## src/rtl/cpu_ctrl_pkg.sv

```systemverilog
`default_nettype none
// ============================================================================
// Module   : cpu_ctrl_pkg
// Purpose  : Shared encodings for the Mini SRC hardwired controller: the
//            sequencer state enum, instruction opcodes, bus-source and ALU
//            operation codes, and the internal control-word struct.
// Ports    : none (package)
// Revision : 1.0 - initial release
// ============================================================================
package cpu_ctrl_pkg;

  typedef enum logic [4:0] {
    ST_IDLE   = 5'd0,
    ST_F0     = 5'd1,
    ST_F1     = 5'd2,
    ST_F2     = 5'd3,
    ST_F3     = 5'd4,
    ST_DEC    = 5'd5,
    ST_R3     = 5'd6,
    ST_R4     = 5'd7,
    ST_R5     = 5'd8,
    ST_I3     = 5'd9,
    ST_I4     = 5'd10,
    ST_I5     = 5'd11,
    ST_B3     = 5'd12,
    ST_B4     = 5'd13,
    ST_B5     = 5'd14,
    ST_B6     = 5'd15,
    ST_J3     = 5'd16,
    ST_L3     = 5'd17,
    ST_L4     = 5'd18,
    ST_HALTED = 5'd19
  } state_t;

  localparam logic [4:0] OP_ADD  = 5'b00011;
  localparam logic [4:0] OP_SUB  = 5'b00100;
  localparam logic [4:0] OP_AND  = 5'b00101;
  localparam logic [4:0] OP_OR   = 5'b00110;
  localparam logic [4:0] OP_ADDI = 5'b01100;
  localparam logic [4:0] OP_ANDI = 5'b01101;
  localparam logic [4:0] OP_ORI  = 5'b01110;
  localparam logic [4:0] OP_BR   = 5'b10010;
  localparam logic [4:0] OP_JR   = 5'b10100;
  localparam logic [4:0] OP_JAL  = 5'b10101;
  localparam logic [4:0] OP_NOP  = 5'b11010;
  localparam logic [4:0] OP_HALT = 5'b11011;

  localparam logic [4:0] BSEL_NONE = 5'b00000;
  localparam logic [4:0] BSEL_C    = 5'b01100;
  localparam logic [4:0] BSEL_ZLO  = 5'b10011;
  localparam logic [4:0] BSEL_PC   = 5'b10100;
  localparam logic [4:0] BSEL_MDR  = 5'b10101;

  localparam logic [3:0] ALU_NONE = 4'b0000;
  localparam logic [3:0] ALU_ADD  = 4'b0011;
  localparam logic [3:0] ALU_SUB  = 4'b0100;
  localparam logic [3:0] ALU_AND  = 4'b0101;
  localparam logic [3:0] ALU_OR   = 4'b0110;

  // Only the controls this block can actually assert; the permanently-zero
  // datapath enables are tied off at the top level.
  typedef struct packed {
    logic       incPC;
    logic       e_PC;
    logic       e_IR;
    logic       e_Y;
    logic       e_Z;
    logic       e_MDR;
    logic       e_MAR;
    logic       e_RA;
    logic       e_CON_FF;
    logic       ram_read;
    logic       MDR_read;
    logic       Gra;
    logic       Grb;
    logic       Grc;
    logic       e_Rin;
    logic       e_Rout;
    logic       imm_sel;
    logic [3:0] alu_op;
    logic [4:0] bus_sel;
    logic       halted;
    logic       illegal;
  } ctrl_t;

  function automatic logic [3:0] alu_of(input logic [4:0] op);
    case (op)
      OP_ADD, OP_ADDI: alu_of = ALU_ADD;
      OP_SUB:          alu_of = ALU_SUB;
      OP_AND, OP_ANDI: alu_of = ALU_AND;
      OP_OR,  OP_ORI:  alu_of = ALU_OR;
      default:         alu_of = ALU_NONE;
    endcase
  endfunction

  function automatic logic op_is_ralu(input logic [4:0] op);
    op_is_ralu = (op == OP_ADD) || (op == OP_SUB) || (op == OP_AND) || (op == OP_OR);
  endfunction

  function automatic logic op_is_ialu(input logic [4:0] op);
    op_is_ialu = (op == OP_ADDI) || (op == OP_ANDI) || (op == OP_ORI);
  endfunction

  function automatic logic op_is_mapped(input logic [4:0] op);
    op_is_mapped = op_is_ralu(op) || op_is_ialu(op) || (op == OP_BR) || (op == OP_JR) ||
                   (op == OP_JAL) || (op == OP_NOP) || (op == OP_HALT);
  endfunction

endpackage
`default_nettype wire

```

## src/rtl/control_decode.sv

```systemverilog
`default_nettype none
// ============================================================================
// Module   : control_decode
// Purpose  : Purely combinational map from sequencer state, opcode and CON FF
//            to the controller's control word.
// Ports    : i_state  - current sequencer state
//            i_opcode - ir[31:27]
//            i_con_ff - branch condition flag from the datapath
//            o_ctrl   - decoded control word
// Revision : 1.0 - initial release
// ============================================================================
module control_decode
  import cpu_ctrl_pkg::*;
(
  input  state_t     i_state,
  input  logic [4:0] i_opcode,
  input  logic       i_con_ff,
  output ctrl_t      o_ctrl
);

  always_comb begin
    o_ctrl         = '0;
    o_ctrl.bus_sel = BSEL_NONE;
    o_ctrl.alu_op  = ALU_NONE;
    case (i_state)
      ST_F0: begin
        o_ctrl.bus_sel = BSEL_PC;
        o_ctrl.e_MAR   = 1'b1;
        o_ctrl.incPC   = 1'b1;
      end
      ST_F1: o_ctrl.ram_read = 1'b1;
      ST_F2: begin
        o_ctrl.MDR_read = 1'b1;
        o_ctrl.e_MDR    = 1'b1;
      end
      ST_F3: begin
        o_ctrl.bus_sel = BSEL_MDR;
        o_ctrl.e_IR    = 1'b1;
      end
      ST_DEC: o_ctrl.illegal = !op_is_mapped(i_opcode);
      ST_R3, ST_I3: begin
        o_ctrl.Grb    = 1'b1;
        o_ctrl.e_Rout = 1'b1;
        o_ctrl.e_Y    = 1'b1;
      end
      ST_R4: begin
        o_ctrl.Grc    = 1'b1;
        o_ctrl.e_Rout = 1'b1;
        o_ctrl.e_Z    = 1'b1;
        o_ctrl.alu_op = alu_of(i_opcode);
      end
      ST_I4: begin
        o_ctrl.bus_sel = BSEL_C;
        o_ctrl.imm_sel = 1'b1;
        o_ctrl.e_Z     = 1'b1;
        o_ctrl.alu_op  = alu_of(i_opcode);
      end
      ST_R5, ST_I5: begin
        o_ctrl.bus_sel = BSEL_ZLO;
        o_ctrl.Gra     = 1'b1;
        o_ctrl.e_Rin   = 1'b1;
      end
      ST_B3: begin
        o_ctrl.Gra      = 1'b1;
        o_ctrl.e_Rout   = 1'b1;
        o_ctrl.e_CON_FF = 1'b1;
      end
      ST_B4: begin
        o_ctrl.bus_sel = BSEL_PC;
        o_ctrl.e_Y     = 1'b1;
      end
      ST_B5: begin
        o_ctrl.bus_sel = BSEL_C;
        o_ctrl.imm_sel = 1'b1;
        o_ctrl.alu_op  = ALU_ADD;
        o_ctrl.e_Z     = 1'b1;
      end
      // The target is always on the bus; CON FF decides whether PC takes it.
      ST_B6: begin
        o_ctrl.bus_sel = BSEL_ZLO;
        o_ctrl.e_PC    = i_con_ff;
      end
      ST_J3, ST_L4: begin
        o_ctrl.Gra    = 1'b1;
        o_ctrl.e_Rout = 1'b1;
        o_ctrl.e_PC   = 1'b1;
      end
      ST_L3: begin
        o_ctrl.bus_sel = BSEL_PC;
        o_ctrl.e_RA    = 1'b1;
      end
      ST_HALTED: o_ctrl.halted = 1'b1;
      default: ;
    endcase
  end

endmodule
`default_nettype wire

```

## src/rtl/control_unit.sv

```systemverilog
`default_nettype none
// ============================================================================
// Module   : control_unit
// Purpose  : Hardwired sequencer for the Mini SRC datapath. Holds the state
//            register and next-state logic; control outputs come from
//            control_decode.
// Ports    : clock, clear (async active-low), run, ir[31:0], con_ff in;
//            datapath enables, ALU_op[3:0], BusDataSelect[4:0], halted and
//            illegal out.
// Revision : 1.0 - initial release
// ============================================================================
module control_unit
  import cpu_ctrl_pkg::*;
(
  input  logic        clock,
  input  logic        clear,
  input  logic        run,
  input  logic [31:0] ir,
  input  logic        con_ff,
  output logic        incPC,
  output logic        e_PC,
  output logic        e_IR,
  output logic        e_Y,
  output logic        e_Z,
  output logic        e_HI,
  output logic        e_LO,
  output logic        e_MDR,
  output logic        e_MAR,
  output logic        e_GP,
  output logic        e_OutPort,
  output logic        e_InPort,
  output logic        e_RA,
  output logic        e_CON_FF,
  output logic        ram_read,
  output logic        ram_write,
  output logic        MDR_read,
  output logic        Gra,
  output logic        Grb,
  output logic        Grc,
  output logic        e_Rin,
  output logic        e_Rout,
  output logic        BAout,
  output logic        imm_sel,
  output logic [3:0]  ALU_op,
  output logic [4:0]  BusDataSelect,
  output logic        halted,
  output logic        illegal
);

  state_t     r_state;
  state_t     w_next;
  state_t     w_after;
  logic [4:0] w_opcode;
  ctrl_t      w_ctrl;
  logic       w_unused_ir;

  assign w_opcode    = ir[31:27];
  assign w_unused_ir = ^ir[26:0];

  always_ff @(posedge clock or negedge clear) begin
    if (!clear) r_state <= ST_IDLE;
    else        r_state <= w_next;
  end

  // End of every execute sequence: run is sampled only here, so dropping it
  // mid-instruction lets the instruction finish.
  assign w_after = run ? ST_F0 : ST_IDLE;

  always_comb begin
    w_next = r_state;
    case (r_state)
      ST_IDLE: if (run) w_next = ST_F0;
      ST_F0:   w_next = ST_F1;
      ST_F1:   w_next = ST_F2;
      ST_F2:   w_next = ST_F3;
      ST_F3:   w_next = ST_DEC;
      ST_DEC: begin
        if (op_is_ralu(w_opcode))      w_next = ST_R3;
        else if (op_is_ialu(w_opcode)) w_next = ST_I3;
        else if (w_opcode == OP_BR)    w_next = ST_B3;
        else if (w_opcode == OP_JR)    w_next = ST_J3;
        else if (w_opcode == OP_JAL)   w_next = ST_L3;
        else if (w_opcode == OP_HALT)  w_next = ST_HALTED;
        else                           w_next = w_after;
      end
      ST_R3:     w_next = ST_R4;
      ST_R4:     w_next = ST_R5;
      ST_R5:     w_next = w_after;
      ST_I3:     w_next = ST_I4;
      ST_I4:     w_next = ST_I5;
      ST_I5:     w_next = w_after;
      ST_B3:     w_next = ST_B4;
      ST_B4:     w_next = ST_B5;
      ST_B5:     w_next = ST_B6;
      ST_B6:     w_next = w_after;
      ST_J3:     w_next = w_after;
      ST_L3:     w_next = ST_L4;
      ST_L4:     w_next = w_after;
      ST_HALTED: w_next = ST_HALTED;
      default:   w_next = ST_IDLE;
    endcase
  end

  control_decode u_decode (
    .i_state  (r_state),
    .i_opcode (w_opcode),
    .i_con_ff (con_ff),
    .o_ctrl   (w_ctrl)
  );

  assign incPC         = w_ctrl.incPC;
  assign e_PC          = w_ctrl.e_PC;
  assign e_IR          = w_ctrl.e_IR;
  assign e_Y           = w_ctrl.e_Y;
  assign e_Z           = w_ctrl.e_Z;
  assign e_MDR         = w_ctrl.e_MDR;
  assign e_MAR         = w_ctrl.e_MAR;
  assign e_RA          = w_ctrl.e_RA;
  assign e_CON_FF      = w_ctrl.e_CON_FF;
  assign ram_read      = w_ctrl.ram_read;
  assign MDR_read      = w_ctrl.MDR_read;
  assign Gra           = w_ctrl.Gra;
  assign Grb           = w_ctrl.Grb;
  assign Grc           = w_ctrl.Grc;
  assign e_Rin         = w_ctrl.e_Rin;
  assign e_Rout        = w_ctrl.e_Rout;
  assign imm_sel       = w_ctrl.imm_sel;
  assign ALU_op        = w_ctrl.alu_op;
  assign BusDataSelect = w_ctrl.bus_sel;
  assign halted        = w_ctrl.halted;
  assign illegal       = w_ctrl.illegal;

  assign e_HI      = 1'b0;
  assign e_LO      = 1'b0;
  assign e_GP      = 1'b0;
  assign e_OutPort = 1'b0;
  assign e_InPort  = 1'b0;
  assign ram_write = 1'b0;
  assign BAout     = 1'b0;

endmodule
`default_nettype wire

```

## config.mk

```make
export PLATFORM = asap7
export DESIGN_NAME = control_unit
export DESIGN_NICKNAME = d
export VERILOG_FILES = /design/src/rtl/cpu_ctrl_pkg.sv /design/src/rtl/control_decode.sv /design/src/rtl/control_unit.sv
export SDC_FILE = /design/constraint.sdc
export NUM_CORES = 1
export LEC_CHECK = 0
export ABC_AREA = 1
export BUFFER_PORTS_ARGS = -buffer_cell BUFx2_ASAP7_75t_R
export CAP_MARGIN = 0
export CORE_MARGIN = 1
export CORE_UTILIZATION = 46
export CORNER = BC
export CTS_CLUSTER_DIAMETER = 20
export CTS_CLUSTER_SIZE = 24
export DETAILED_ROUTE_END_ITERATION = 16
export GPL_TIMING_DRIVEN = 0
export PLACE_DENSITY_LB_ADDON = 0.05
export SYNTH_ARGS = -nofsm -noshare
export SYNTH_HDL_FRONTEND = slang
export SYNTH_SLANG_ARGS = --single-unit
```

## constraint.sdc

```tcl
# times in ps, capacitances in fF
create_clock -name clock -period 220 [get_ports clock]
set_input_delay 44 -clock clock [delete_from_list [all_inputs] [get_ports clock]]
set_output_delay 44 -clock clock [all_outputs]
set_load 1 [all_outputs]
```

Yosys cells after proc, flatten, opt, wreduce, memory -nomap -nowiden
Index checks and enable logic that the tools add are counted.
- output and inout bits: 35
- bits in registers: 5
- input bits: 36
- muxes and demuxes: 29
- equal/unequal tests: 32
- reductions and logical operators: 28
- operator list (cell ; count):
    $pmux W5 S16 ; 1
    $eq A5 B4 Y1 const B ; 11
    $eq A5 B5 Y1 const B ; 9
    $eq A5 B3 Y1 const B ; 7
    $mux W5 ; 7
    $pmux W5 S4 ; 1
    $mux W1 ; 17
    $reduce_or A2 Y1 ; 8
    $eq A5 B2 Y1 const B ; 3
    $pmux W3 S4 ; 1
    $reduce_or A3 Y1 ; 4
    $logic_or A1 B1 Y1 ; 11
    $reduce_or A5 Y1 ; 2
    $pmux W3 S2 ; 1
    $reduce_or A6 Y1 ; 1
    $eq A5 B1 Y1 const B ; 1
    $logic_not A5 Y1 ; 1
    $ne A2 B2 Y1 const B ; 1
    $pmux W1 S2 ; 1
    $logic_not A1 Y1 ; 1

Logic depth before layout (Yosys ltp)
Gate-level depths: netlist of the first run.
- word-level depth: 12
- depth in mapped cells: 8
- depth with buffers taken out: 8

By module
A second synthesis of the first run with hierarchy kept.
- cell total of the unflattened synthesis: 178
- area total of the unflattened synthesis: 18.487 um^2
- by module, submodules not included (module ; times used ; cells each ; sequential area each (um^2) ; area each (um^2)):
    control_unit ; 1 ; 85 ; 1.895 ; 9.594
    control_decode ; 1 ; 93 ; 0.000 ; 8.894

Worst setup path before layout of the first run
No wires, ideal clock.
- path type: reg-to-output
- start point: reg r_state[2]
- end point: out e_Y
- data required time: 176.0 ps
- path slack: 12.9 ps
- arrival time: 163.1 ps
- stages on the path, launching flop included: 9
- buffers on the path: 0
- cell sequence: DFFASRHQNx1 INVx5 NAND2x2 NOR2x2 AND2x4 NAND2x2 AND2x4 INVx4 AO21x2
- word-level cells in the longest chain between the ends: 3
- elaborated cells between the ends (all ways): 5
- RTL lines (what ; RTL line ; source):
    from (decl) ; control_unit.sv:50 ; state_t r_state;
    from (signal assigned) ; control_unit.sv:62 ; else r_state <= w_next;
    $eq A5 B3 Y1 or $eq A5 B4 Y1 (tied branches) ; control_decode.sv:25 ; case (i_state)
    $reduce_or A3 Y1 (no source line) * ; -- ;
    $mux W1 * ; control_decode.sv:25 ;
    to (decl) ; control_unit.sv:23 ; output logic e_Y,
Every way passes the cells marked *; elsewhere a longest branch is shown, timed or not.

Worst setup path after layout of the first run
- start point: reg r_state[3]
- end point: out e_Y
Same word-level chain as after synthesis.

==> results of run 1 <==
cell usage in the layout (no fill, tap or decap), drive strengths merged:
cell type | netlist | layout
BUF | 16 | 82
INV | 26 | 26
NOR2 | 25 | 25
NAND2 | 23 | 23
AND3 | 10 | 10
OAI21 | 9 | 9
TIELO | 1 | 8
AOI21 | 6 | 6
AO21 | 6 | 6
AND2 | 6 | 6
DFFASRHQN | 5 | 5
TIEHI | 1 | 5
NAND3 | 5 | 5
OA21 | 3 | 3
OR4 | 2 | 2
AOI221 | 2 | 2
XOR2 | 1 | 1
NOR3 | 1 | 1
AO221 | 1 | 1
AOI211 | 1 | 1
OR3 | 1 | 1
AND4 | 1 | 1
cells by family after synthesis:
group,count (synthesis),share of synthesized area
AOI/OAI and AO/OA,28,0.205
xor gates and xnor gates,1,0.00987
buffers and inverters,42,0.171
DFF,5,0.117
other,2,0.00539
and+or+nand+nor,74,0.492
what timing repair did:
| item | in CTS | in global routing |
|---|---|---|
| endpoints found under the setup margin | 20 | 18 |
| resized for setup | 14 | 15 |
| pin swaps | 10 | 10 |
| hold endpoints to repair | 0 | 0 |
| setup buffers | 20 | 12 |
power breakdown:
group / internal (W) / switching (W)
sequential: 0.0000460 / 0.0000106
combinational: 0.000254 / 0.000274
clock: 0.0000484 / 0.0000164
Yosys cell counts, drive strengths merged:
cell type  instances
OR3                1
NAND2             23
OAI21              9
BUF               16
AOI211             1
AND4               1
INV               26
AOI221             2
OA21               3
AOI21              6
NOR2              25
TIEHI              1
OR4                2
AND2               6
NOR3               1
AO21               6
DFFASRHQN          5
XOR2               1
NAND3              5
AND3              10
AO221              1
TIELO              1
path summary, 6_finish.rpt:
path | to | from | slack [ps]
setup / recovery | e_Y | r_state[3] | -18
hold / removal | r_state[1] | clear | 10
setup reg to reg | r_state[0] | r_state[2] | 36
hold reg to reg | r_state[0] | r_state[4] | 77
max in group asynchronous | r_state[0] | clear | 198
min in group clock | r_state[2] | ir[31] | 50
layer usage:
| layer | routed length [um] | track usage | vias up |
|---|---|---|---|
| M7 | 0 | 0 | - |
| M6 | 0 | 0 | 0 |
| M5 | 11 | 0.0157 | 0 |
| M4 | 38 | 0.0331 | 22 |
| M3 | 191 | 0.151 | 85 |
| M2 | 145 | 0.169 | 781 |
| M1 | - | - | 608 |
critical path, stage by stage, from the launching register on:
cell and delay (ps):
DFFASRHQNx1 49, INVx3 20, NOR2x2 16, AND2x4 18, NAND2x2 8, AND2x4 17
INVx4 5, AO21x2 17, BUFx3 12
through the flow:
| step | hold WS (ps) | setup WS (ps) | TNS [ps] | instances | instance area, sq um |
|---|---|---|---|---|---|
| floorplan | 27.1 | 12.9 | 0 | 163 | 16.7 |
| global placement | 43.4 | -7.61 | -21.6 | 237 | 20.3 |
| detailed placement | 43.5 | -8.60 | -25.8 | 237 | 20.3 |
| CTS | 10.3 | -16.5 | -107 | 260 | 23.0 |
| global route | 9.16 | -22.6 | -195 | 271 | 24.6 |
| finish | 10.5 | -17.6 | -123 | 271 | 24.6 |
cell type report:
class | instances | area share
Tie cell | 13 | 0.0231
Sequential cell | 5 | 0.0770
Tap cell | 42 | 0.0497
Multi-Input combinational cell | 103 | 0.492
Buffer | 14 | 0.0485
Clock buffer | 4 | 0.0184
Inverter | 26 | 0.0616
Timing Repair Buffer | 64 | 0.230
==> qor.csv, run 1 <==
stage;metric;value;unit
status;status;finished, violations left;
status;violations;negative setup slack;
finish;nets;266;
global_route;grt_pass1_wl;610;um
yosys;yosysWarnings;1;
timing;clock_skew;1.13;ps
route;drc;0;
critical_path;worstSetupPathType;flip-flop to output port;
min_path;hp-class;input pin to async pin;
yosys;ys_seq_area_frac;0.117;
finish;reg.largest.list;r_state (5);
pwr;p_leak;18.5;nW
yosys;synth_seq_cells;5;
critical_path;startpoint_type;flip-flop;
route;vias_per_cell;5.52;
finish;layout-drive-gt1-share;0.550;
route;via_count;1496;
timing;max_freq;4210;MHz
clocking;clock_latency;27;ps
flow_run;cap_violations;0;
route;first_pass_iters;3;
timing;worstMarginPinSlew;42.7;ps
finish;largest_reg_flops;5;
yosys;synth_cell_types;37;
floorplanning;initial_core_util;0.487;
finish;fill_cells;179;
timing;setup_ws;-17.6;ps
finish;regArea;1.90;sq um
timing;period_share;1.08;
floorplanning;coreArea;33.4;sq um
yosys;synth_top_area_cell;DFFASRHQNx1;
route;postRouteAntennaNets;0;
clocking;root_buffer;BUFx2;
floorplanning;std_cell_rows;21;
timing;setup_violations;13;
clocking;htreeDepth;1;
timing;final_hold_viol_count;0;
route;drtIter0Drc;10;
global_route;overflow;0;
timing;fin_crit;238;ps
floorplanning;ios;71;
yosys;yosysTopAreaCellShare;0.117;
global_route;grt_max_degree;11;
placement;place_hpwl;295;um
yosys;synthesis.area;16.2;sq um
route;wirelength;386;um
placement;portBuffers;32;
finish;area_growth;51.6;%
timing;maxSlewViolCount;0;
global_route;grt_pass1_vias;1444;
critical_path;endpoint_kind;output port;
clocking;clkSinkCount;5;
critical_path;reg2reg_depth;9;
floorplanning;dieHeight;7.94;um
pwr;peakVddDrop;18.6;mV
floorplanning;fp.dieW;7.94;um
yosys;syn_inst;152;
critical_path;path_max_fanout;6;
critical_path;cp.arrival;194;ps
clocking;path_clk_slew;10;ps
global_route;gr-usage-all-layers;0.0758;
floorplanning;die-area;63.1;sq um
clocking;cts_tree;built;
route;post_drt_wl_per_cell;1.42;um
yosys;postSynthAreaPerCell;0.107;sq um
pwr;power.total;0.000649;W
placement;place.gp.congestion;0.514;
timing;slew_headroom;0.867;
pwr;pwr_density_cell;26400;nW/um^2
clocking;numCtsBuffers;3;
timing;rsz0062_at_grt;yes;
finish;top_register;r_state;
clocking;ctsHoldBuffers;0;
yosys;synth_area_leaders;DFFASRHQNx1, NAND2x1, NOR2x1;
finish;multiInputGateArea;12.1;sq um
clocking;clk_path_buf_depth;2;
finish;antennaDiodeCount;0;
critical_path;required;176;ps
finish;final_util;0.738;
No activity file was read; power rests on OpenSTA's default activity.
==> inputs of run 2 (changes only) <==
- ABC_CLOCK_PERIOD_IN_PS: default -> 244
- SETUP_SLACK_MARGIN: default -> 15.0
- clock period: 220 -> 244 ps (I/O delays scaled with it)
==> run 2 against run 1 <==
Effect of this change:
- the flow now finishes without violations
- non-clock buffer count grew 2
- count of clock-buffer cells in the layout is the same
- sequential power shrank 9.7%
- clock power shrank 9.1%
- sequential share of layout area shrank 0.086 points
- first-iteration DRC count grew to 4.1 times the previous value
- register-to-register slack gained 23 ps
- core utilization grew 0.83 points
- total power shrank 7.0%
- setup slack gained 18 ps
- global-route usage is essentially flat
- via count grew 0.94%
- critical path type unchanged
- highest routed layer unchanged
==> qor.csv, run 2 (synthesis gave the netlist of run 1 again) <==
stage;metric;value;unit
finish;layout_common_cells;BUFx3, BUFx2, NOR2x1;
floorplanning;fp.dieW;7.94;um
clocking;clock_latency;27;ps
clocking;ctsHoldBuffers;0;
global_route;grt_max_degree;11;
flow_run;cap_violations;0;
finish;top_register;r_state;
finish;layout-drive-gt1-share;0.558;
floorplanning;initial_core_util;0.487;
critical_path;path_max_fanout;3;
clocking;root_buffer;BUFx2;
placement;portBuffers;32;
route;drtIter0Drc;41;
pwr;pwr_density_cell;24300;nW/um^2
global_route;grt_pass1_vias;1435;
critical_path;required;195;ps
route;vias_per_cell;5.53;
timing;slew_headroom;0.865;
finish;nets;268;
timing;holdWs;15.0;ps
critical_path;rrSetupSlack;59;ps
finish;multiInputGateArea;12.1;sq um
timing;period_share;0.997;
timing;setup_violations;0;
global_route;grt_pass1_wl;605;um
clocking;numCtsBuffers;3;
route;wl_m4;38;um
route;wl_m2;147;um
placement;place_hpwl;295;um
finish;reg.largest.list;r_state (5);
timing;maxSlewViolCount;0;
pwr;peakVddDrop;17.2;mV
status;status;finished, final reports clean;
floorplanning;std_cell_rows;21;
route;drc;0;
route;first_pass_iters;3;
timing;fin_crit;243;ps
pwr;p_leak;18.5;nW
finish;largest_reg_flops;5;
clocking;clkSinkCount;5;
timing;worstMarginPinSlew;43.1;ps
clocking;path_clk_slew;11;ps
timing;setup_ws;0.653;ps
route;post_drt_wl_per_cell;1.43;um
finish;layout_commonest_cell;BUFx3;
global_route;overflow;0;
finish;final_util;0.746;
critical_path;reg2reg_to;r_state[0];
critical_path;reg2reg_depth;10;
timing;max_freq;4110;MHz
floorplanning;die-area;63.1;sq um
clocking;clk_path_buf_depth;2;
finish;fill_cells;176;
placement;place_ws;10.6;ps
route;wirelength;390;um
timing;rsz0062_at_grt;yes;
floorplanning;ios;71;
route;postRouteAntennaNets;0;
clocking;cts_tree;built;
finish;antennaDiodeCount;0;
critical_path;worstSetupPathType;flip-flop to output port;
floorplanning;coreArea;33.4;sq um
critical_path;cp.arrival;195;ps
timing;clock_skew;1.24;ps
floorplanning;dieHeight;7.94;um
placement;place.gp.congestion;0.514;
finish;area_growth;53.3;%
route;via_count;1510;
global_route;gr-usage-all-layers;0.0755;
route;m3WireLength;192;um
clocking;htreeDepth;1;
critical_path;regToRegStartpoint;r_state[0];
finish;regArea;1.90;sq um
timing;final_hold_viol_count;0;
min_path;hp-class;input pin to async pin;
critical_path;endpoint_kind;output port;
critical_path;startpoint_type;flip-flop;
pwr;power.total;0.000604;W
run 2: how the worst max path moves through the flow:
| stage | startpoint | end | slack [ps] | depth (start not counted) |
|---|---|---|---|---|
| 4_1_cts | r_state[2] | e_Y | 2 | 8 |
| 6_report | r_state[2] | e_Y | 0.7 | 9 |
| 2_1_floorplan | r_state[2] | e_Y | 32 | 8 |
| 3_3_place_gp | r_state[2] | e_Y | 12 | 9 |
| 5_1_grt | r_state[2] | e_Y | -4 | 9 |
| 3_5_place_dp | r_state[2] | e_Y | 11 | 9 |
run 2: through the flow:
stage | TNS, ps | area (sq um) | cells
2_1_floorplan | 0 | 16.7 | 163
3_3_place_gp | 0 | 20.3 | 237
3_5_place_dp | 0 | 20.3 | 237
4_1_cts | 0 | 22.8 | 259
5_1_grt | -6.82 | 24.9 | 273
6_report | 0 | 24.9 | 273
run 2: area by class of cell:
class,count,area share
Multi-Input combinational cell,103,0.487
Timing Repair Buffer,64,0.231
Sequential cell,5,0.0761
Inverter,26,0.0621
Buffer,16,0.0544
Tap cell,42,0.0492
Tie cell,13,0.0228
Clock buffer,4,0.0181
run 2: metal layers:
layer	vias to the layer above	GRT usage	share of wire
M2	791	0.170	0.38
M1	613	-	-
M7	-	0	0
M3	84	0.148	0.49
M6	0	0	0
M5	0	0.0157	0.031
M4	22	0.0331	0.097
run 2: what timing repair did:
item,CTS,global route
resized for setup,12,16
setup buffers,18,14
pin swaps,11,10
setup endpoints to repair,19,14
run 2: report_power, final:
group	switching [W]	leakage [nW]	total [W]	internal, W
sequential	0.00000961	0.544	0.0000511	0.0000415
clock	0.0000152	0.359	0.0000589	0.0000437
combinational	0.000252	17.6	0.000494	0.000243
run 2: critical path: stages, from the launching register on:
cell	delay (ps)
DFFASRHQNx1	56
INVx5	9
NAND2x2	11
NOR2x2	11
AND2x4	17
NAND2x2	9
AND2x4	17
INVx4	5
AO21x2	17
BUFx2	13
==> inputs of run 3 (changes only) <==
- CTS_BUF_LIST: default -> BUFx4_ASAP7_75t_R BUFx8_ASAP7_75t_R BUFx16f_ASAP7_75t_R
==> run 3 against run 2 <==
Effect of this change:
- largest power group unchanged
- register-to-register slack worse by 7 ps
- global-route usage is 0.060 points higher
- maximum frequency is 2.1% lower
- non-clock buffer count is 2 lower
- the run now ends with negative setup slack unresolved
- combinational power is 2% lower
==> qor.csv, run 3 (synthesis gave the netlist of run 1 again) <==
stage;metric;value;unit
clocking;path_clk_slew;9;ps
timing;rsz0062_at_grt;yes;
clocking;clock_latency;34;ps
timing;period_share;1.02;
finish;area_growth;50.6;%
route;vias_per_cell;5.62;
clocking;root_buffer;BUFx4;
finish;nets;266;
critical_path;regToRegStartpoint;r_state[2];
finish;layout-drive-gt1-share;0.541;
timing;slew_headroom;0.867;
flow_run;cap_violations;0;
placement;portBuffers;32;
finish;layoutNonFillerInstCount;271;
timing;setup_ws;-4.52;ps
timing;setup_violations;3;
critical_path;startpoint_type;flip-flop;
route;wirelength;375;um
placement;place_hpwl;295;um
timing;final_hold_viol_count;0;
critical_path;crit_buf_inv;3;
critical_path;required;195;ps
floorplanning;coreArea;33.4;sq um
placement;place_inst;237;
timing;fin_tns_setup;-6.92;ps
placement;place.gp.congestion;0.514;
clocking;clk_path_buf_depth;2;
critical_path;crit_slowest_cell;DFFASRHQNx1;
critical_path;crit_chain;INVx5 > NAND2x2 > NOR2x2 > AND2x4 > NAND2x2 > AND2x4 > INVx4 > AO21x2 > BUFx3;
finish;largest_reg_flops;5;
route;via_count;1524;
status;violations;negative setup slack;
clocking;clkSinkCount;5;
global_route;grt_pass1_wl;611;um
critical_path;reg2reg_to;r_state[1];
route;drc;0;
pwr;p_leak;18.2;nW
critical_path;rrSetupSlack;52;ps
finish;layout_common_cells;BUFx3, BUFx2, NOR2x1;
pwr;pwr_density_cell;23800;nW/um^2
clocking;numCtsBuffers;3;
critical_path;max_stage_delay;55;ps
timing;worstMarginPinSlew;42.5;ps
floorplanning;ios;71;
critical_path;crit_family;simple AND/OR/NAND/NOR gates;
timing;clock_skew;0.672;ps
timing;maxSlewViolCount;0;
critical_path;path_max_fanout;3;
min_path;hp-class;input pin to async pin;
route;first_pass_iters;2;
finish;top_register;r_state;
clocking;htreeDepth;1;
finish;reg.largest.list;r_state (5);
floorplanning;std_cell_rows;21;
global_route;gr-usage-all-layers;0.0761;
finish;layout_commonest_cell;BUFx3;
status;status;finished, violations left;
floorplanning;initial_core_util;0.487;
critical_path;worstSetupPathType;flip-flop to output port;
timing;max_freq;4020;MHz
pwr;peakVddDrop;14.4;mV
critical_path;cp_num_cells;9;
route;post_drt_wl_per_cell;1.38;um
clocking;cts_tree;built;
global_route;overflow;0;
clocking;ctsHoldBuffers;0;
critical_path;reg2reg_depth;9;
finish;antennaDiodeCount;0;
floorplanning;dieHeight;7.94;um
timing;holdWs;9.22;ps
floorplanning;fp.dieW;7.94;um
timing;fin_crit;249;ps
route;drtIter0Drc;33;
critical_path;endpoint_kind;output port;
floorplanning;die-area;63.1;sq um
critical_path;cp.arrival;200;ps
global_route;grt_pass1_vias;1432;
route;postRouteAntennaNets;0;
global_route;grt_max_degree;11;
## run 3: changes by cell type in the layout (fill, tap and decap cells not counted)
cell	change
NAND2x2	-1
INVx3	-1
INVx2	+1
BUFx4	+3
BUFx12	-1
INVx1	+1
NOR2x1	+1
NAND2x1	+1
BUFx2	-9
BUFx6f	-2
NOR2x2	-1
BUFx3	+6
## run 3: final cells by class
| cell class | count | area (sq um) |
|---|---|---|
| buffer | 16 | 1.37 |
| clock buffer | 3 | 0.306 |
| timing repair buffer | 62 | 5.53 |
| multi-input combinational | 103 | 12.0 |
| sequential | 5 | 1.90 |
| tap | 42 | 1.22 |
| fill | 180 | 8.91 |
| clock inverter | 1 | 0.0583 |
| tie | 13 | 0.569 |
| inverter | 26 | 1.52 |
## run 3: where the power goes
group | switching [W] | internal [W] | leakage (nW)
clock | 0.0000147 | 0.0000304 | 0.261
combinational | 0.000246 | 0.000240 | 17.4
sequential | 0.00000959 | 0.0000415 | 0.544
total | 0.000270 | 0.000311 | 18.2
## run 3: stage by stage
step / setup slack, ps / utilization / total power, W / instance area [sq um]
final: -4.52 / 0.733 / 0.000581 / 24.5
after global routing: -9.35 / 0.733 / 0.000603 / 24.5
after CTS: -3.50 / 0.702 / 0.000556 / 23.4
after detailed placement: 10.6 / 0.608 / 0.000414 / 20.3
after global placement: 11.6 / 0.608 / 0.000412 / 20.3
after floorplan: 32.1 / - / 0.000341 / 16.7
## run 3: layer usage
metal / GRT usage / routed length [um] / up-vias
M4: 0.0331 / 45 / 22
M7: 0 / 0 / -
M5: 0.0157 / 12 / 0
M1: - / - / 608
M6: 0 / 0 / 0
M3: 0.150 / 181 / 100
M2: 0.171 / 135 / 794
## run 3: timing repair
item,4_1_cts,5_1_grt
setup buffers,23,7
endpoints found under the setup margin,21,19
pin swaps,11,10
resized for setup,19,13
## run 3: how the worst max path moves through the flow
stage	slack, ps	endpoint	from
finish	-5	e_Y	r_state[2]
detailed placement	11	e_Y	r_state[2]
floorplan	32	e_Y	r_state[2]
CTS	-4	e_Y	r_state[2]
global placement	12	e_Y	r_state[2]
global route	-9	e_Y	r_state[2]
